==> config.mk <==
export PLATFORM = ihp-sg13g2
export DESIGN_NAME = alu_issue_ctrl_flat
export DESIGN_NICKNAME = d
export VERILOG_FILES = /design/src/rtl/alu_issue_ctrl_if.sv /design/src/rtl/alu_issue_ctrl.sv /design/src/flat_wrapper.sv
export SDC_FILE = /design/constraint.sdc
export NUM_CORES = 1
export LEC_CHECK = 0
export BUFFER_PORTS_ARGS = -buffer_cell sg13g2_buf_2
export CAP_MARGIN = 20
export CORE_MARGIN = 17
export CORE_UTILIZATION = 43
export DETAILED_ROUTE_END_ITERATION = 8
export GPL_ROUTABILITY_DRIVEN = 1
export HOLD_SLACK_MARGIN = 0.03
export PLACE_DENSITY = 0.76
export SLEW_MARGIN = 30
export SYNTH_ARGS = -nofsm -noshare
export SYNTH_HDL_FRONTEND = slang
export SYNTH_SLANG_ARGS = --single-unit
==> constraint.sdc <==
create_clock -name clk -period 1 [get_ports clk]
set_input_delay 0.15 -clock clk [delete_from_list [all_inputs] [get_ports clk]]
set_output_delay 0.15 -clock clk [all_outputs]
set_load 0.005 [all_outputs]
==> src/rtl/alu_issue_ctrl_if.sv <==
// Request/response handshake and ALU-facing bus of alu_issue_ctrl.
// slave is the issue controller; master is its environment (decode stage + ALU).
interface alu_issue_ctrl_if #(parameter int WIDTH = 32);
    logic             req_valid;
    logic             req_ready;
    logic [1:0]       alu_op;
    logic [2:0]       funct3;
    logic             funct7_5;
    logic [WIDTH-1:0] op_a;
    logic [WIDTH-1:0] op_b;
    logic [WIDTH-1:0] alu_a;
    logic [WIDTH-1:0] alu_b;
    logic [3:0]       alu_control;
    logic [WIDTH-1:0] alu_result;
    logic             alu_zero;
    logic             rsp_valid;
    logic             rsp_ready;
    logic [WIDTH-1:0] rsp_result;
    logic             rsp_taken;
    logic             rsp_illegal;

    modport slave (
        input  req_valid, alu_op, funct3, funct7_5, op_a, op_b,
               alu_result, alu_zero, rsp_ready,
        output req_ready, alu_a, alu_b, alu_control,
               rsp_valid, rsp_result, rsp_taken, rsp_illegal
    );

    modport master (
        output req_valid, alu_op, funct3, funct7_5, op_a, op_b,
               alu_result, alu_zero, rsp_ready,
        input  req_ready, alu_a, alu_b, alu_control,
               rsp_valid, rsp_result, rsp_taken, rsp_illegal
    );
endinterface

==> src/rtl/alu_issue_ctrl.sv <==
// Transaction wrapper around a combinational ALU: accept -> one execute cycle
// -> registered response, with branch resolution and illegal-op reporting.
module alu_issue_ctrl #(
    parameter int WIDTH = 32
) (
    input  logic              clk,
    input  logic              reset,
    alu_issue_ctrl_if.slave   bus
);
    localparam logic [3:0] CTL_AND = 4'b0000;
    localparam logic [3:0] CTL_OR  = 4'b0001;
    localparam logic [3:0] CTL_ADD = 4'b0010;
    localparam logic [3:0] CTL_SUB = 4'b0110;
    localparam logic [3:0] CTL_ILL = 4'b1111;

    typedef enum logic [1:0] {IDLE, EXEC, RESP} state_t;

    typedef struct packed {
        logic [3:0] ctrl;
        logic       is_br;
        logic       is_bne;
        logic       illegal;
    } dec_t;

    state_t           state;
    dec_t             dec;
    dec_t             dec_q;
    logic [WIDTH-1:0] a_q;
    logic [WIDTH-1:0] b_q;
    logic             req_ready_q;
    logic             rsp_valid_q;
    logic [WIDTH-1:0] rsp_result_q;
    logic             rsp_taken_q;
    logic             rsp_illegal_q;

    // Anything not explicitly matched falls through as illegal.
    always_comb begin
        dec.ctrl    = CTL_ILL;
        dec.is_br   = 1'b0;
        dec.is_bne  = 1'b0;
        dec.illegal = 1'b1;
        unique case (bus.alu_op)
            2'b00: begin
                dec.ctrl    = CTL_ADD;
                dec.illegal = 1'b0;
            end
            2'b01: begin
                if (bus.funct3 == 3'b000 || bus.funct3 == 3'b001) begin
                    dec.ctrl    = CTL_SUB;
                    dec.is_br   = 1'b1;
                    dec.is_bne  = bus.funct3[0];
                    dec.illegal = 1'b0;
                end
            end
            2'b10: begin
                unique case (bus.funct3)
                    3'b000: begin
                        dec.ctrl    = bus.funct7_5 ? CTL_SUB : CTL_ADD;
                        dec.illegal = 1'b0;
                    end
                    3'b111: begin
                        dec.ctrl    = CTL_AND;
                        dec.illegal = 1'b0;
                    end
                    3'b110: begin
                        dec.ctrl    = CTL_OR;
                        dec.illegal = 1'b0;
                    end
                    default: ;
                endcase
            end
            default: ;
        endcase
    end

    always_ff @(posedge clk or negedge reset) begin
        if (!reset) begin
            state         <= IDLE;
            dec_q         <= '0;
            a_q           <= '0;
            b_q           <= '0;
            req_ready_q   <= 1'b1;
            rsp_valid_q   <= 1'b0;
            rsp_result_q  <= '0;
            rsp_taken_q   <= 1'b0;
            rsp_illegal_q <= 1'b0;
        end else begin
            unique case (state)
                IDLE: begin
                    if (bus.req_valid) begin
                        a_q         <= bus.op_a;
                        b_q         <= bus.op_b;
                        dec_q       <= dec;
                        req_ready_q <= 1'b0;
                        state       <= EXEC;
                    end
                end
                EXEC: begin
                    // BEQ takes on zero, BNE on non-zero: is_bne flips the sense.
                    rsp_result_q  <= dec_q.illegal ? '0 : bus.alu_result;
                    rsp_taken_q   <= !dec_q.illegal && dec_q.is_br &&
                                     (dec_q.is_bne ^ bus.alu_zero);
                    rsp_illegal_q <= dec_q.illegal;
                    rsp_valid_q   <= 1'b1;
                    state         <= RESP;
                end
                RESP: begin
                    if (bus.rsp_ready) begin
                        rsp_valid_q <= 1'b0;
                        req_ready_q <= 1'b1;
                        state       <= IDLE;
                    end
                end
                default: begin
                    rsp_valid_q <= 1'b0;
                    req_ready_q <= 1'b1;
                    state       <= IDLE;
                end
            endcase
        end
    end

    assign bus.req_ready   = req_ready_q;
    assign bus.rsp_valid   = rsp_valid_q;
    assign bus.alu_a       = a_q;
    assign bus.alu_b       = b_q;
    assign bus.alu_control = dec_q.ctrl;
    assign bus.rsp_result  = rsp_result_q;
    assign bus.rsp_taken   = rsp_taken_q;
    assign bus.rsp_illegal = rsp_illegal_q;
endmodule

==> src/flat_wrapper.sv <==
// flat-port wrapper written by rule: the top's interface ports become plain ports
module alu_issue_ctrl_flat 
#(
    parameter int WIDTH = 32
)
  (clk, reset, bus_req_valid, bus_alu_op, bus_funct3, bus_funct7_5, bus_op_a, bus_op_b, bus_alu_result, bus_alu_zero, bus_rsp_ready, bus_req_ready, bus_alu_a, bus_alu_b, bus_alu_control, bus_rsp_valid, bus_rsp_result, bus_rsp_taken, bus_rsp_illegal);
  alu_issue_ctrl_if #(.WIDTH(WIDTH)) bus_i ();
  input  logic clk;
  input  logic reset;
  input wire logic [$bits(bus_i.req_valid)-1:0] bus_req_valid;
  input wire logic [$bits(bus_i.alu_op)-1:0] bus_alu_op;
  input wire logic [$bits(bus_i.funct3)-1:0] bus_funct3;
  input wire logic [$bits(bus_i.funct7_5)-1:0] bus_funct7_5;
  input wire logic [$bits(bus_i.op_a)-1:0] bus_op_a;
  input wire logic [$bits(bus_i.op_b)-1:0] bus_op_b;
  input wire logic [$bits(bus_i.alu_result)-1:0] bus_alu_result;
  input wire logic [$bits(bus_i.alu_zero)-1:0] bus_alu_zero;
  input wire logic [$bits(bus_i.rsp_ready)-1:0] bus_rsp_ready;
  output wire logic [$bits(bus_i.req_ready)-1:0] bus_req_ready;
  output wire logic [$bits(bus_i.alu_a)-1:0] bus_alu_a;
  output wire logic [$bits(bus_i.alu_b)-1:0] bus_alu_b;
  output wire logic [$bits(bus_i.alu_control)-1:0] bus_alu_control;
  output wire logic [$bits(bus_i.rsp_valid)-1:0] bus_rsp_valid;
  output wire logic [$bits(bus_i.rsp_result)-1:0] bus_rsp_result;
  output wire logic [$bits(bus_i.rsp_taken)-1:0] bus_rsp_taken;
  output wire logic [$bits(bus_i.rsp_illegal)-1:0] bus_rsp_illegal;
  assign bus_i.req_valid = bus_req_valid;
  assign bus_i.alu_op = bus_alu_op;
  assign bus_i.funct3 = bus_funct3;
  assign bus_i.funct7_5 = bus_funct7_5;
  assign bus_i.op_a = bus_op_a;
  assign bus_i.op_b = bus_op_b;
  assign bus_i.alu_result = bus_alu_result;
  assign bus_i.alu_zero = bus_alu_zero;
  assign bus_i.rsp_ready = bus_rsp_ready;
  assign bus_req_ready = bus_i.req_ready;
  assign bus_alu_a = bus_i.alu_a;
  assign bus_alu_b = bus_i.alu_b;
  assign bus_alu_control = bus_i.alu_control;
  assign bus_rsp_valid = bus_i.rsp_valid;
  assign bus_rsp_result = bus_i.rsp_result;
  assign bus_rsp_taken = bus_i.rsp_taken;
  assign bus_rsp_illegal = bus_i.rsp_illegal;
  alu_issue_ctrl #(.WIDTH(WIDTH)) u_core (.clk(clk), .reset(reset), .bus(bus_i));
endmodule
==> ihp-sg13g2_excerpts/config.mk <==
# Excerpt of ihp-sg13g2/config.mk
# A value set with ?= is a default, which the design's own settings replace.
export DONT_USE_CELLS += \
sg13g2_lgcp_1 \
sg13g2_sighold \
sg13g2_slgcp_1 \
sg13g2_dfrbp_2
export CORE_MARGIN ?= 17.5
export PLACE_DENSITY ?= 0.65
export MIN_ROUTING_LAYER    ?= Metal2
export MAX_ROUTING_LAYER    ?= Metal5
==> ihp-sg13g2_excerpts/tech.lef <==
# Excerpt of ihp-sg13g2/lef/sg13g2_tech.lef
LAYER Metal2
  TYPE ROUTING ;
  DIRECTION VERTICAL ;
  PITCH 0.48 ;
  WIDTH 0.20 ;
END Metal2
LAYER Metal3
  TYPE ROUTING ;
  DIRECTION HORIZONTAL ;
  PITCH 0.42 ;
  WIDTH 0.20 ;
END Metal3
LAYER Metal4
  TYPE ROUTING ;
  DIRECTION VERTICAL ;
  PITCH 0.48 ;
  WIDTH 0.20 ;
END Metal4
LAYER Metal5
  TYPE ROUTING ;
  DIRECTION HORIZONTAL ;
  PITCH 0.42 ;
  WIDTH 0.20 ;
END Metal5
# Excerpt of ihp-sg13g2/lef/sg13g2_stdcell.lef
SITE CoreSite
  CLASS CORE ;
  SIZE 0.48 BY 3.78 ;
END CoreSite
==> ihp-sg13g2_excerpts/setRC.tcl <==
# Excerpt of ihp-sg13g2/setRC.tcl
# Resistance in kohm and capacitance in pF, per um of wire. Final timing uses extracted values instead.
set_layer_rc -layer Metal2 -resistance 2.53519E-03 -capacitance 1.69121E-04
set_layer_rc -layer Metal3 -resistance 1.54329E-03 -capacitance 1.82832E-04
set_layer_rc -layer Metal4 -resistance 6.31424E-04 -capacitance 1.66454E-04
set_layer_rc -layer Metal5 -resistance 6.84051E-04 -capacitance 8.57431E-05
set_wire_rc -signal -resistance 2.07259E-03 -capacitance 1.73072E-04
set_wire_rc -clock -resistance 2.48603E-03 -capacitance 1.44812E-04
==> ihp-sg13g2_excerpts/cells.lib <==
/* An excerpt, not the whole library; the values are those that the flow read. Cells: for some kinds
   of gate, the type with the most instances after synthesis of the first run. Some cells of the
   worst setup path after synthesis of the first run are included. Some of that path's arcs have
   their delay table, in full. The other tables are samples, cut to their first index points. Other
   cells, attributes and tables are omitted. */
/* ihp-sg13g2/lib/sg13g2_stdcell_typ_1p20V_25C.lib */
library (sg13g2_stdcell_typ_1p20V_25C) {
  delay_model : table_lookup;
  capacitive_load_unit (1,pf);
  leakage_power_unit : "1pW";
  time_unit : "1ns";
  voltage_unit : "1V";
  nom_temperature : 25;
  nom_voltage : 1.2;
  operating_conditions (sg13g2_stdcell_typ_1p20V_25C) {
    process : 1;
    temperature : 25;
    voltage : 1.2;
  }
  lu_table_template (TIMING_DELAY_7x7ds1) {
    variable_1 : input_net_transition;
    variable_2 : total_output_net_capacitance;
  }
  power_lut_template (passive_POWER_7x1ds1) {
    variable_1 : input_transition_time;
  }
  cell (sg13g2_buf_1) {
    area : 7.2576;
    cell_leakage_power : 110.317;
    pin (X) {
      direction : "output";
      function : "A";
    }
    pin (A) {
      direction : "input";
      capacitance : 0.00226339;
    }
  }
  cell (sg13g2_buf_4) {
    area : 14.5152;
    pin (X) {
      direction : "output";
      function : "A";
      timing () {
        related_pin : "A";
        timing_sense : positive_unate;
        timing_type : combinational;
        cell_rise (TIMING_DELAY_7x7ds1) {
          index_1 ("0.0186, 0.0966, 0.174, 0.3294, 0.6408, 1.263, 2.5074");
          index_2 ("0.001, 0.0936, 0.156, 0.2592, 0.432, 0.72, 1.2");
          values ( \
            "0.0708627, 0.146472, 0.190494, 0.262318, 0.382614, 0.582578, 0.915767", \
            "0.112562, 0.189354, 0.233147, 0.305124, 0.425221, 0.625319, 0.958699", \
            "0.142069, 0.221334, 0.264958, 0.336668, 0.456993, 0.657009, 0.989728", \
            "0.186016, 0.270647, 0.313167, 0.384914, 0.504516, 0.704125, 1.03711", \
            "0.250398, 0.343617, 0.387176, 0.458528, 0.576566, 0.774763, 1.10751", \
            "0.343592, 0.452729, 0.497676, 0.567669, 0.685707, 0.882699, 1.21466", \
            "0.476174, 0.609273, 0.659483, 0.731131, 0.84833, 1.04444, 1.3752" \
          );
        }
      }
    }
    pin (A) {
      direction : "input";
      capacitance : 0.00370215;
    }
  }
  cell (sg13g2_dfrbpq_1) {
    area : 48.9888;
    cell_leakage_power : 510.516;
    pin (Q) {
      direction : "output";
      function : "IQ";
    }
    pin (CLK) {
      direction : "input";
      capacitance : 0.00276968;
      internal_power () {
        rise_power (passive_POWER_7x1ds1) {
          index_1 ("0.0186, 0.0966");
          values ( \
            "0.0110468, 0.0106605" \
          );
        }
      }
    }
    pin (D) {
      direction : "input";
      capacitance : 0.00141962;
    }
    pin (RESET_B) {
      direction : "input";
      capacitance : 0.00508666;
    }
    ff (IQ,IQN) {
      clear : "RESET_B'";
      clocked_on : "CLK";
      next_state : "D";
    }
  }
  cell (sg13g2_mux2_1) {
    area : 18.144;
    cell_leakage_power : 246.339;
    pin (X) {
      direction : "output";
      function : "(!S*A0)+(S*A1)";
    }
    pin (A0) {
      direction : "input";
      capacitance : 0.00278055;
    }
    pin (A1) {
      direction : "input";
      capacitance : 0.00288461;
    }
    pin (S) {
      direction : "input";
      capacitance : 0.00505031;
    }
  }
  cell (sg13g2_nand2_1) {
    area : 7.2576;
    cell_leakage_power : 81.2456;
    pin (Y) {
      direction : "output";
      function : "!(A*B)";
    }
    pin (A) {
      direction : "input";
      capacitance : 0.00288593;
    }
    pin (B) {
      direction : "input";
      capacitance : 0.00297812;
    }
  }
  cell (sg13g2_nor3_2) {
    area : 16.3296;
    pin (Y) {
      direction : "output";
      function : "!(A+B+C)";
      timing () {
        related_pin : "A";
        timing_sense : negative_unate;
        timing_type : combinational;
        cell_rise (TIMING_DELAY_7x7ds1) {
          index_1 ("0.0186, 0.0966, 0.174, 0.3294, 0.6408, 1.263, 2.5074");
          index_2 ("0.001, 0.0468, 0.078, 0.1296, 0.216, 0.36, 0.6");
          values ( \
            "0.0698204, 0.274513, 0.411829, 0.638429, 1.01783, 1.65016, 2.70379", \
            "0.0948904, 0.301871, 0.439684, 0.66699, 1.04692, 1.67923, 2.73304", \
            "0.109775, 0.323608, 0.461461, 0.688967, 1.06903, 1.70201, 2.75691", \
            "0.128533, 0.362803, 0.502901, 0.731004, 1.11134, 1.74478, 2.79978", \
            "0.149125, 0.428172, 0.57874, 0.814054, 1.19694, 1.83053, 2.88534", \
            "0.168562, 0.527175, 0.698296, 0.957682, 1.35908, 2.00138, 3.05584", \
            "0.199321, 0.666973, 0.881741, 1.18385, 1.63132, 2.31513, 3.39595" \
          );
        }
      }
    }
    pin (A) {
      direction : "input";
      capacitance : 0.00575969;
    }
    pin (B) {
      direction : "input";
      capacitance : 0.0057518;
    }
    pin (C) {
      direction : "input";
      capacitance : 0.00557185;
    }
  }
  cell (sg13g2_o21ai_1) {
    area : 9.072;
    cell_leakage_power : 126.64;
    pin (Y) {
      direction : "output";
      function : "!((A1+A2)*B1)";
    }
    pin (A1) {
      direction : "input";
      capacitance : 0.00337155;
    }
    pin (A2) {
      direction : "input";
      capacitance : 0.0033406;
    }
    pin (B1) {
      direction : "input";
      capacitance : 0.00320963;
    }
  }
}
# Use of the excerpt's cells after synthesis of the first run

Instances and area:

| library cell     | count | total area (sq um) |
|---|---|---|
| dfrbpq_1         | 108   | 5,290.8 |
| mux2_1           | 66    | 1,197.5 |
| o21ai_1          | 37    | 335.7 |
| nand2_1          | 36    | 261.3 |
| buf_1            | 18    | 130.6 |
| buf_4            | 2     | 29.0 |
| nor3_2           | 1     | 16.3 |
| other types (13) | 65    | 587.9 |
| all cells        | 333   | 7,849.1 |

# Cell delays on the worst setup path before layout of the first run

Ideal clock, no wire load.

Path type: reg2reg
Launch clock arrival: 0.0000 ns

Arcs:

| library cell | arc      | edge in and out | input slew (ns) | output load (pF) | arc delay (ns) |
|---|---|---|---|---|---|
| dfrbpq_1     | CLK -> Q | rise -> fall    | 0.0000          | 0.0184           | 0.1878 |
| nor3_2       | A -> Y   | fall -> rise    | 0.0643          | 0.0118           | 0.1332 |
| buf_2        | A -> X   | rise -> rise    | 0.1119          | 0.0433           | 0.1643 |
| buf_4        | A -> X   | rise -> rise    | 0.0981          | 0.0510           | 0.1546 |
| mux2_1       | S -> X   | rise -> fall    | 0.0685          | 0.0014           | 0.1612 |

Arrival: 0.8011 ns
Data required time: 0.8783 ns
Path slack: 0.0772 ns

==> results of run 1 <==
==> what timing repair did <==
| item | in CTS | in global routing |
|---|---|---|
| gates cloned | 0 | 0 |
| pin swaps | 1 | 1 |
| setup endpoints to repair | 10 | 54 |
| gates resized for setup | 4 | 18 |
| hold buffers | 97 | 0 |
| hold endpoints to repair | 97 | 0 |
| setup buffers | 0 | 2 |
==> cell usage after synthesis, types with 2 or more instances <==
| master | instances | area, sq um |
|---|---|---|
| sg13g2_nand2_1 | 36 | 261.3 |
| sg13g2_buf_4 | 2 | 29.03 |
| sg13g2_buf_2 | 3 | 27.22 |
| sg13g2_nand3_1 | 2 | 18.14 |
| sg13g2_nor2_1 | 5 | 36.29 |
| sg13g2_a21oi_1 | 5 | 45.36 |
| sg13g2_dfrbpq_1 | 108 | 5291 |
| sg13g2_a21o_1 | 3 | 38.10 |
| sg13g2_nor4_1 | 2 | 21.77 |
| sg13g2_nand2b_1 | 33 | 299.4 |
| sg13g2_buf_1 | 18 | 130.6 |
| sg13g2_mux2_1 | 66 | 1198 |
| sg13g2_nor2b_1 | 2 | 18.14 |
| sg13g2_o21ai_1 | 37 | 335.7 |
| sg13g2_inv_1 | 6 | 32.66 |
==> report_power, final <==
part	switching (uW)	total [uW]	internal, uW
Clock	1010	2230	1220
Combinational	1860	4760	2900
Sequential	676	9230	8550
==> final timing paths <==
| path | startpoint | endpoint | slack (ns) | cells past startpoint |
|---|---|---|---|---|
| min in group asynchronous | reset | u_core.bus.rsp_result[24] | 0.13 | 1 |
| worst max register to register | u_core.state[1] | u_core.bus.alu_b[4] | 0.06 | 5 |
| worst max-delay path | u_core.state[1] | u_core.bus.alu_b[4] | 0.06 | 5 |
| max in group asynchronous | reset | u_core.bus.alu_b[11] | 0.59 | 3 |
| worst min-delay path | bus_rsp_ready | u_core.state[1] | 0.05 | 4 |
| worst min register to register | u_core.bus.rsp_result[20] | u_core.bus.rsp_result[20] | 0.28 | 2 |
==> cell usage in the layout (no fill, tap or decap), types with 10 or more instances in the layout <==
| master | instances |
|---|---|
| sg13g2_buf_1 | 17 |
| sg13g2_buf_2 | 229 |
| sg13g2_buf_8 | 30 |
| sg13g2_dfrbpq_1 | 106 |
| sg13g2_dlygate4sd3_1 | 97 |
| sg13g2_inv_1 | 10 |
| sg13g2_mux2_1 | 66 |
| sg13g2_nand2_1 | 36 |
| sg13g2_nand2b_1 | 32 |
| sg13g2_o21ai_1 | 37 |
==> sequential cells by signal (all words and copies together) (netlist names), 2 cells and up <==
name,flops
u_core.bus.rsp_result,32
u_core.state,2
u_core.bus.alu_a,32
u_core.bus.alu_b,32
u_core.bus.alu_control,4
u_core.dec_q,2
==> layout make-up <==
| type | instances | area, sq um | area share (%) |
|---|---|---|---|
| Sequential cell | 108 | 5294 | 43.19 |
| Timing Repair Buffer | 361 | 4173 | 34.04 |
| Multi-Input combinational cell | 196 | 2344 | 19.12 |
| Clock buffer | 17 | 391.9 | 3.197 |
| Inverter | 6 | 32.66 | 0.2664 |
| Clock inverter | 4 | 21.77 | 0.1776 |
==> cells by family after synthesis <==
| kind of cell | after synthesis |
|---|---|
| multiplexers | 66 |
| AND/OR/NAND/NOR | 84 |
| buffers and inverters | 29 |
| AO/OA/AOI/OAI | 45 |
| XOR/XNOR | 1 |
| flip-flops | 108 |
==> worst min-delay path, delay by kind of cell <==
kind | cells | cell delay, ns
AND/OR/NAND/NOR | 3 | 0.13
buffers and inverters | 1 | 0.06
==> per-stage QoR <==
stage	worst slack, ns	TNS (ns)
finish	0.06026	0
detailed placement	-0.04550	-0.5730
floorplan	0.07720	0
global placement	-0.02939	-0.2345
CTS	0.008853	0
global route	-0.006201	-0.01102
==> layer usage <==
metal / part of all wire (%) / track usage [%] / vias up
Metal1: - / - / 1931
Metal2: 56 / 25.57 / 1702
Metal3: 40 / 13.18 / 91
Metal4: 3.7 / 0.4936 / 0
Metal5: 0 / 0 / -
==> results.env, run 1 <==
PLACED_AREA_SQ_UM=10140
CRIT_PATH_TOP_DELAY_CELL='sg13g2_dfrbpq_2'
POWERDENSITY_nW_PER_UM2=1322
NUM_ANTENNA_CELLS=0
FINALWEIGHTEDCONGESTION=0.5612
ROOT_BUFFER='sg13g2_buf_4'
SETUP-VIOLATIONS-FINAL=0
CRIT_PATH_CELL_TRACE='nor3_2 -> buf_2 -> buf_8 -> buf_8 -> mux2_1'
LAYOUT-AREA-OVERHEAD-VS-SYNTH_PCT=56.17
TRACK_USAGE_PCT=9.428
TOTALWIRELENGTH_UM=20050
SKEW_NS=0.006974
DIE_HEIGHT_UM=169.1
VIAS=3724
PERIOD_NEEDED_NS=0.9397
POWER.LEAKAGE_uW=0.4774
RUN_STATUS='complete, but fails checks'
FINAL_CELL_AREA_SQ_UM=12260
TIGHTESTPINTRANSITION_NS=0.1884
MAX_FANOUT_VIOLATION_COUNT=1
POST_ROUTE_CLOCK_PERIOD_UTILIZATION_PCT=93.97
START_UTIL_PCT=44.14
TRITONCTS='built'
POSTLAYOUTCOREUTIL_PCT=68.94
GRT_ANTENNA_BEFORE_REPAIR=0
POST_SYNTH_INST_COUNT=333
DRTANTENNAVIOLNETS=0
REPORT.FINAL.SLEW_VIOL_COUNT=0
VIASPERCELL=5.382
YS_SEQ_ELEMENTS=108
HOLDWS_NS=0.04822
CRIT_FAMILY='buffers and inverters'
NETS=797
DRV.MAX_CAP_VIOLATION_COUNT=0
DP.FINAL_HPWL_UM=14200
TIMING.CRITICAL_PATH.FANOUT_MAX=8
FIN_TOTAL_PWR_uW=16210
GRT_OVERFLOW=0
FAILED_CHECKS='fanout limit'
WORST_SKEW_PAIR.LATE_LATENCY_NS=0.34
SYNTH_FP_NETS=440
SETUP_REPAIR_AFTER_GLOBAL_ROUTING_MISSED_ITS_MARGIN='true'
CORE_AREA_SQ_UM=17780
SYNTH.YOSYS.WARNINGS=1
TIMING.CRITICAL_PATH.FROM_TYPE='register'
PORT_BUFFERS=210
HOLD_VIOL=0
DRC=0
CTS_INSERTED_BUFFERS=17
SYN-MEAN-INSTANCE-AREA_SQ_UM=23.57
CTS-ROOT-TO-SINK-BUFFERS=2
CRITICAL_PATH_CLASS='reg2reg'
SHARE_OF_FINAL_LAYOUT_STANDARD_CELLS_STRONGER_THAN_DRIVE_STRENGTH_1_PCT=38.73
PLACED_INSTS=572
FLOORPLAN.DIE_AREA_SQ_UM=28600
ROUTED-WL-METAL3_UM=7975
N_TAP_CELL=0
ARRIVAL_NS=1.16
SYNTH.MUX.AREA_FRACTION_PCT=15.26
DETAILROUTE.WIRELENGTH.METAL4_UM=748
FILLERS=731
MAXIMUM_VDD_DROP_V=0.01574
FIRST_ITER_VIOLATIONS=234
MAXCLOCKFREQUENCY_GHz=1.064
DRT_PRE_ANTENNA_ITERS=4
DIE_W_UM=169.1
GRT_PASS1_VIAS=3960
NETLIST-CELL-TYPE-COUNT=20
SLEW-LIMIT-HEADROOM_PCT=92.49
FINAL_CELLS=692
REQUIRED_WORST_ENDPOINT_NS=1.22
SYNTH_SIMPLE_GATE_AREA_SHARE_PCT=9.015
CLK_TRANSITION_REPORTED_PATHS_NS=0.04
ROWS=35
WIRELENGTH_METAL2_UM=11320
NUM_IO_PINS=211
GRT_START_MAX_NET_PINS=17
CP_MOST_FREQUENT_CELL='sg13g2_buf_8'
CTS_HTREE_LEVELS=4
GRT_FIRST_PASS_WIRELENGTH_UM=29730
POST_SYNTH_XOR_AREA_FRACTION_PCT=0.1849
DOMINANT_COMBINATIONAL_CELL_FAMILY_BY_AREA_AFTER_SYNTHESIS='multiplexers'
SYNTH_TOP_FLOP_CELL='sg13g2_dfrbpq_1'
CRITICAL_PATH.N_BUFFERS_INVERTERS=3
SYNTH.CELL_AREA_SQ_UM=7849
WORST_PATH_LARGEST_CELL_DELAY_NS=0.20
YS_SEQ_AREA_SHARE_PCT=67.41
CLOCK-SINKS=108
SYNTH_COMPOUND_AREA_SHARE_PCT=5.340
HP-CLASS='in2reg'
ROUTED_WIRE_LENGTH_PER_INSTANCE_UM=28.97
END_KIND='register'
(Power assumes the default switching activity.)
==> run 2: changes to the inputs <==
==> constraint.sdc (replaced) <==
create_clock -name clk -period 1 [get_ports clk]
set_input_delay 0.15 -clock clk [delete_from_list [all_inputs] [get_ports clk]]
set_output_delay 0.15 -clock clk [all_outputs]
set_load 0.1 [all_outputs]
==> results.env, run 2 (same netlist as run 1, synthesis figures left out) <==
RUN_STATUS='complete, but fails checks'  # unchanged
FAILED_CHECKS='fanout limit'  # unchanged
ARRIVAL_NS=1.16  # about the same
POSTLAYOUTCOREUTIL_PCT=68.92  # was 68.94%
CRIT_PATH_CELL_TRACE='nor3_2 -> buf_8 -> buf_2 -> buf_8 -> buf_2 -> nand3_1 -> o21ai_1'  # was nor3_2 -> buf_2 -> buf_8 -> buf_8 -> mux2_1
CTS-ROOT-TO-SINK-BUFFERS=2  # unchanged
CORE_AREA_SQ_UM=17780  # unchanged
WORST_HOLD_STARTPOINT='bus_alu_op[0]'  # was bus_rsp_ready
WORST_PATH_LARGEST_CELL_DELAY_NS=0.20  # about the same
CLK_TRANSITION_REPORTED_PATHS_NS=0.04  # about the same
GRT_START_MAX_NET_PINS=17  # unchanged
FINAL_CELLS=692  # unchanged
DRTANTENNAVIOLNETS=0  # unchanged
ROWS=35  # unchanged
PORT_BUFFERS=210  # unchanged
NUM_IO_PINS=211  # unchanged
PERIOD_NEEDED_NS=0.9538  # was 0.9397 ns
POST_ROUTE_CLOCK_PERIOD_UTILIZATION_PCT=95.38  # was 93.97%
N_TAP_CELL=0  # unchanged
REQUIRED_WORST_ENDPOINT_NS=1.20  # was 1.22 ns
FILLERS=755  # was 731
SKEW_NS=0.003233  # was 0.006974 ns
SLEW-LIMIT-HEADROOM_PCT=90.62  # was 92.49%
HP-CLASS='in2reg'  # unchanged
TIGHTESTPINTRANSITION_NS=0.2353  # was 0.1884 ns
REPORT.FINAL.SLEW_VIOL_COUNT=0  # unchanged
DIE_HEIGHT_UM=169.1  # unchanged
CRITICAL_PATH_CLASS='reg2reg'  # unchanged
MOSTFREQUENTLAYOUTCELL='sg13g2_buf_2'  # unchanged
POWER.LEAKAGE_uW=0.4703  # was 0.4774 uW
NUM_ANTENNA_CELLS=0  # unchanged
CLOCK-SINKS=108  # unchanged
CTS_INSERTED_BUFFERS=17  # unchanged
WORST_R2R_PATH_DEPTH=7  # was 5
TIMING.CRITICAL_PATH.FANOUT_MAX=8  # unchanged
VIASPERCELL=5.416  # was 5.382
MAXCLOCKFREQUENCY_GHz=1.048  # was 1.064 GHz
DRC=0  # unchanged
LAYOUT_COMMON_CELLS='sg13g2_buf_2 (224), sg13g2_dfrbpq_1 (106), sg13g2_dlygate4sd3_1 (98), sg13g2_mux2_1 (66), sg13g2_o21ai_1 (37)'  # was sg13g2_buf_2 (229), sg13g2_dfrbpq_1 (106), sg13g2_dlygate4sd3_1 (97), sg13g2_mux2_1 (66), sg13g2_o21ai_1 (37)
CTS_HTREE_LEVELS=4  # unchanged
SETUP-VIOLATIONS-FINAL=0  # unchanged
DP.FINAL_HPWL_UM=14400  # was 14200 um
TRACK_USAGE_PCT=9.487  # was 9.428%
NETS=797  # unchanged
CRITICAL_PATH.N_BUFFERS_INVERTERS=4  # was 3
POWERDENSITY_nW_PER_UM2=1871  # was 1322 nW/um^2
END_KIND='register'  # unchanged
DIE_W_UM=169.1  # unchanged
TIMING.CRITICAL_PATH.FROM_TYPE='register'  # unchanged
WORST_SKEW_PAIR.LATE_LATENCY_NS=0.33  # was 0.34 ns
FINALWEIGHTEDCONGESTION=0.5561  # was 0.5612
ROOT_BUFFER='sg13g2_buf_4'  # unchanged
START_UTIL_PCT=44.14  # unchanged
GRT_FIRST_PASS_WIRELENGTH_UM=30090  # was 29730 um
PLACED_INSTS=571  # was 572
HOLD_VIOL=0  # unchanged
TOTALWIRELENGTH_UM=20460  # was 20050 um
SHARE_OF_FINAL_LAYOUT_STANDARD_CELLS_STRONGER_THAN_DRIVE_STRENGTH_1_PCT=37.86  # was 38.73%
REGTOREGSETUPSLACK_NS=0.05  # was 0.06 ns
WORSTREG2REGSTART='u_core.state[1]'  # unchanged
CRIT_PATH_TOP_DELAY_CELL='sg13g2_dfrbpq_2'  # unchanged
CRITICAL_PATH.REG2REG.ENDPOINT='u_core.dec_q[1]'  # was u_core.bus.alu_b[4]
HOLD-PATH-ENDPOINT='u_core.bus.alu_control[2]'  # was u_core.state[1]
MAX_FANOUT_VIOLATION_COUNT=1  # unchanged
VIAS=3748  # was 3724
HOLD_PATH_DEPTH=3  # was 4
TRITONCTS='built'  # unchanged
GRT_OVERFLOW=0  # unchanged
GRT_ANTENNA_BEFORE_REPAIR=0  # unchanged
DRV.MAX_CAP_VIOLATION_COUNT=0  # unchanged
ROUTED_WIRE_LENGTH_PER_INSTANCE_UM=29.57  # was 28.97 um
CRIT_FAMILY='buffers and inverters'  # unchanged
FINAL_CELL_AREA_SQ_UM=12250  # was 12260 sq um
GRT_PASS1_VIAS=3994  # was 3960
FLOORPLAN.DIE_AREA_SQ_UM=28600  # unchanged
DRT_PRE_ANTENNA_ITERS=4  # unchanged
FIRST_ITER_VIOLATIONS=260  # was 234
PLACED_AREA_SQ_UM=10110  # was 10140 sq um
LAYOUT-AREA-OVERHEAD-VS-SYNTH_PCT=56.13  # was 56.17%
TOTALNEGATIVESETUPSLACK_NS=0  # unchanged
MAXIMUM_VDD_DROP_V=0.02945  # was 0.01574 V
-- run 2: cell count changes in the layout (fill, tap and decap cells not counted) --
cell,delta
sg13g2_buf_1,+5
sg13g2_buf_16,+1
sg13g2_buf_2,-5
sg13g2_buf_4,+1
sg13g2_buf_8,-3
sg13g2_dlygate4sd3_1,+1
-- run 2: what timing repair did --
action | 4_1_cts | 5_1_grt
gates resized for setup | 3 | 15
endpoints found under the setup margin | 8 | 66
setup buffers | 0 | 2
pin swaps | 1 | 1
hold endpoints to repair | 97 | 1
hold buffers | 97 | 1
gates cloned | 0 | 0
-- run 2: worst min-delay path, stage by stage --
cell and delay, ns:
sg13g2_buf_2 0.08, sg13g2_nor2b_1 0.07, sg13g2_a21oi_1 0.06
-- run 2: worst max path at each step --
stage,start,end,cells after the start
4_1_cts,u_core.state[1],u_core.bus.alu_a[15],4
6_report,u_core.state[1],u_core.dec_q[1],7
3_5_place_dp,bus_req_valid,u_core.bus.alu_control[0],7
5_1_grt,u_core.state[1],u_core.dec_q[1],7
3_3_place_gp,bus_req_valid,u_core.bus.alu_b[16],6
2_1_floorplan,u_core.state[0],u_core.bus.alu_b[10],4
-- run 2: per-stage QoR --
step | power, uW | hold slack [ns] | setup slack, ns
after floorplan | 17730 | 0.2470 | 0.07290
after global placement | 20120 | 0.2707 | -0.02953
after detailed placement | 20260 | 0.2760 | -0.05883
after CTS | 22720 | 0.03077 | 0.004205
after global routing | 23660 | 0.03789 | -0.005093
final | 22930 | 0.06653 | 0.04622
-- run 2: area by class of cell --
type                       instances  area [sq um]  share of cell area [%]
clock inverter                     4         21.77                  0.1777
multi-input combinational        196          2344                   19.13
inverter                           6         32.66                  0.2665
sequential                       108          5294                   43.20
clock buffer                      17         391.9                   3.198
timing repair buffer             361          4169                   34.02
-- run 2: power breakdown --
part           switching [uW]  internal, uW
logic                    8390          3050
clock network             984          1220
registers                 732          8550
-- run 2: metal layers --
layer / track usage [%] / part of all wire, % / routed length [um] / vias to the layer above
Metal4: 0.4299 / 3.4 / 705 / 0
Metal1: - / - / - / 1933
Metal2: 25.59 / 58 / 11870 / 1734
Metal3: 13.42 / 39 / 7890 / 81
Metal5: 0 / 0 / 0 / -
==> run 3: changes to the inputs <==
--- a/config.mk
+++ b/config.mk
@@ -7,12 +7,14 @@
 export LEC_CHECK = 0
 export BUFFER_PORTS_ARGS = -buffer_cell sg13g2_buf_2
 export CAP_MARGIN = 20
+export CELL_PAD_IN_SITES_DETAIL_PLACEMENT = 1
+export CELL_PAD_IN_SITES_GLOBAL_PLACEMENT = 1
 export CORE_MARGIN = 17
-export CORE_UTILIZATION = 43
+export CORE_UTILIZATION = 35
 export DETAILED_ROUTE_END_ITERATION = 8
 export GPL_ROUTABILITY_DRIVEN = 1
 export HOLD_SLACK_MARGIN = 0.03
-export PLACE_DENSITY = 0.76
+export PLACE_DENSITY = 0.77
 export SLEW_MARGIN = 30
 export SYNTH_ARGS = -nofsm -noshare
 export SYNTH_HDL_FRONTEND = slang
==> results.env, run 3 (same netlist as run 1, synthesis figures left out) <==
FAILED_CHECKS='fanout limit'  # unchanged
TIMING.CRITICAL_PATH.FANOUT_MAX=8  # unchanged
DP.FINAL_HPWL_UM=15490  # was 14400 um
HOLD_PATH_DEPTH=2  # was 3
CTS_INSERTED_BUFFERS=17  # unchanged
REGTOREGSETUPSLACK_NS=0.05  # about the same
ROOT_BUFFER='sg13g2_buf_8'  # was sg13g2_buf_4
TRITONCTS='built'  # unchanged
TRACK_USAGE_PCT=8.043  # was 9.487%
NUM_IO_PINS=211  # unchanged
PLACED_INSTS=574  # was 571
CRITICAL_PATH_CLASS='reg2reg'  # unchanged
LAYOUT_COMMON_CELLS='sg13g2_buf_2 (227), sg13g2_dfrbpq_1 (107), sg13g2_dlygate4sd3_1 (81), sg13g2_mux2_1 (66), sg13g2_o21ai_1 (37)'  # was sg13g2_buf_2 (224), sg13g2_dfrbpq_1 (106), sg13g2_dlygate4sd3_1 (98), sg13g2_mux2_1 (66), sg13g2_o21ai_1 (37)
DRV.MAX_CAP_VIOLATION_COUNT=0  # unchanged
VIASPERCELL=5.498  # was 5.416
GRT_FIRST_PASS_WIRELENGTH_UM=29840  # was 30090 um
HOLDWS_NS=0.05173  # was 0.06653 ns
WORST_HOLD_STARTPOINT='bus_op_b[27]'  # was bus_alu_op[0]
SETUP-VIOLATIONS-FINAL=0  # unchanged
FINALWEIGHTEDCONGESTION=0.5723  # was 0.5561
CTS-ROOT-TO-SINK-BUFFERS=2  # unchanged
POWER.LEAKAGE_uW=0.6636  # was 0.4703 uW
FINAL_CELLS=677  # was 692
MOSTFREQUENTLAYOUTCELL='sg13g2_buf_2'  # unchanged
WORSTREG2REGSTART='u_core.state[1]'  # unchanged
MAXCLOCKFREQUENCY_GHz=1.050  # was 1.048 GHz
NETS=782  # was 797
DRC=0  # unchanged
GRT_PASS1_VIAS=3899  # was 3994
CRITICAL_PATH.REG2REG.ENDPOINT='u_core.bus.alu_b[31]'  # was u_core.dec_q[1]
LAYOUT-AREA-OVERHEAD-VS-SYNTH_PCT=56.75  # was 56.13%
SKEW_NS=0.003160  # was 0.003233 ns
REQUIRED_WORST_ENDPOINT_NS=1.17  # was 1.20 ns
ROWS=39  # was 35
DRT_PRE_ANTENNA_ITERS=4  # unchanged
START_UTIL_PCT=35.67  # was 44.14%
HP-CLASS='in2reg'  # unchanged
REPORT.FINAL.SLEW_VIOL_COUNT=0  # unchanged
GRT_ANTENNA_BEFORE_REPAIR=0  # unchanged
RUN_STATUS='complete, but fails checks'  # unchanged
POSTLAYOUTCOREUTIL_PCT=55.91  # was 68.92%
POWERDENSITY_nW_PER_UM2=1987  # was 1871 nW/um^2
TIMING.CRITICAL_PATH.FROM_TYPE='register'  # unchanged
CORE_AREA_SQ_UM=22010  # was 17780 sq um
SLEW-LIMIT-HEADROOM_PCT=90.74  # was 90.62%
CTS_HTREE_LEVELS=4  # unchanged
HOLD-PATH-ENDPOINT='u_core.bus.alu_b[27]'  # was u_core.bus.alu_control[2]
POST_ROUTE_CLOCK_PERIOD_UTILIZATION_PCT=95.21  # was 95.38%
GRT_START_MAX_NET_PINS=17  # unchanged
WORST_R2R_PATH_DEPTH=5  # was 7
DIE_HEIGHT_UM=183.8  # was 169.1 um
MAX_FANOUT_VIOLATION_COUNT=1  # unchanged
END_KIND='register'  # unchanged
GRT_OVERFLOW=0  # unchanged
SETUP_REPAIR_AFTER_GLOBAL_ROUTING_MISSED_ITS_MARGIN='true'
FIRST_ITER_VIOLATIONS=181  # was 260
FLOORPLAN.DIE_AREA_SQ_UM=33770  # was 28600 sq um
PORT_BUFFERS=210  # unchanged
N_TAP_CELL=0  # unchanged
WORST_SKEW_PAIR.LATE_LATENCY_NS=0.29  # was 0.33 ns
DIE_W_UM=183.8  # was 169.1 um
CLK_TRANSITION_REPORTED_PATHS_NS=0.03  # was 0.04 ns
TOTALWIRELENGTH_UM=22690  # was 20460 um
DRTANTENNAVIOLNETS=0  # unchanged
CLOCK-SINKS=108  # unchanged
ROUTED_WIRE_LENGTH_PER_INSTANCE_UM=33.52  # was 29.57 um
SHARE_OF_FINAL_LAYOUT_STANDARD_CELLS_STRONGER_THAN_DRIVE_STRENGTH_1_PCT=38.26  # was 37.86%
MAXIMUM_VDD_DROP_V=0.01489  # was 0.02945 V
NUM_ANTENNA_CELLS=0  # unchanged
ARRIVAL_NS=1.12  # was 1.16 ns
HOLD_VIOL=0  # unchanged
PERIOD_NEEDED_NS=0.9521  # was 0.9538 ns
VIAS=3722  # was 3748
TIGHTESTPINTRANSITION_NS=0.2322  # was 0.2353 ns
-- run 3: layer usage --
layer   routed length, um  part of all wire [%]  GRT usage, %  vias to the layer above
Metal1                  -                     -             -                     1901
Metal2              13670                    60         21.61                     1772
Metal3               8460                    37         11.56                       49
Metal4                559                   2.5        0.1727                        0
Metal5                  0                     0             0                        -
-- run 3: layout make-up --
class                           instances  area (sq um)
Clock buffer                           17         749.3
Fill cell                            1335          9703
Inverter                                6         32.66
Multi-Input combinational cell        196          2350
Timing Repair Buffer                  346          3857
Sequential cell                       108          5293
Clock inverter                          4         21.77
-- run 3: worst max path at each step --
stage / startpoint / endpoint / slack [ns] / depth (start not counted)
2_1_floorplan: u_core.state[0] / u_core.bus.alu_b[10] / 0.07 / 4
3_3_place_gp: bus_req_valid / u_core.bus.alu_a[7] / -0.06 / 6
3_5_place_dp: bus_req_valid / u_core.bus.alu_a[12] / -0.06 / 6
4_1_cts: u_core.bus.alu_control[3] / bus_alu_control[3] / 0.007 / 2
5_1_grt: u_core.state[0] / u_core.bus.rsp_result[24] / -0.02 / 5
6_report: u_core.state[1] / u_core.bus.alu_b[31] / 0.05 / 5
-- run 3: worst max-delay path, cell delays in order, from the launching register on --
cell,delay [ns]
sg13g2_dfrbpq_1,0.20
sg13g2_nor3_2,0.10
sg13g2_buf_8,0.11
sg13g2_buf_8,0.08
sg13g2_buf_1,0.13
sg13g2_mux2_1,0.21
-- run 3: where the power goes --
group,internal (uW),switching [uW],total [uW]
combinational,3000,8490,11500
clock,2400,1230,3630
sequential,8560,770,9330
total,14000,10500,24400
-- run 3: timing repair --
item | 4_1_cts | 5_1_grt
setup endpoints to repair | 43 | 25
hold buffers | 40 | 41
gates resized for setup | 0 | 7
hold endpoints to repair | 40 | 41
setup buffers | 1 | 0
pin swaps | 1 | 0
-- run 3: stage by stage --
stage	worst slack, ns	cell area, sq um	setup TNS (ns)	power [uW]
finish	0.04792	12300	0	24450
global route	-0.02214	12300	-0.06672	25260
CTS	0.007352	11610	0	24280
detailed placement	-0.06199	10160	-1.392	20470
global placement	-0.06195	10160	-2.092	20310
floorplan	0.07290	7849	0	17730
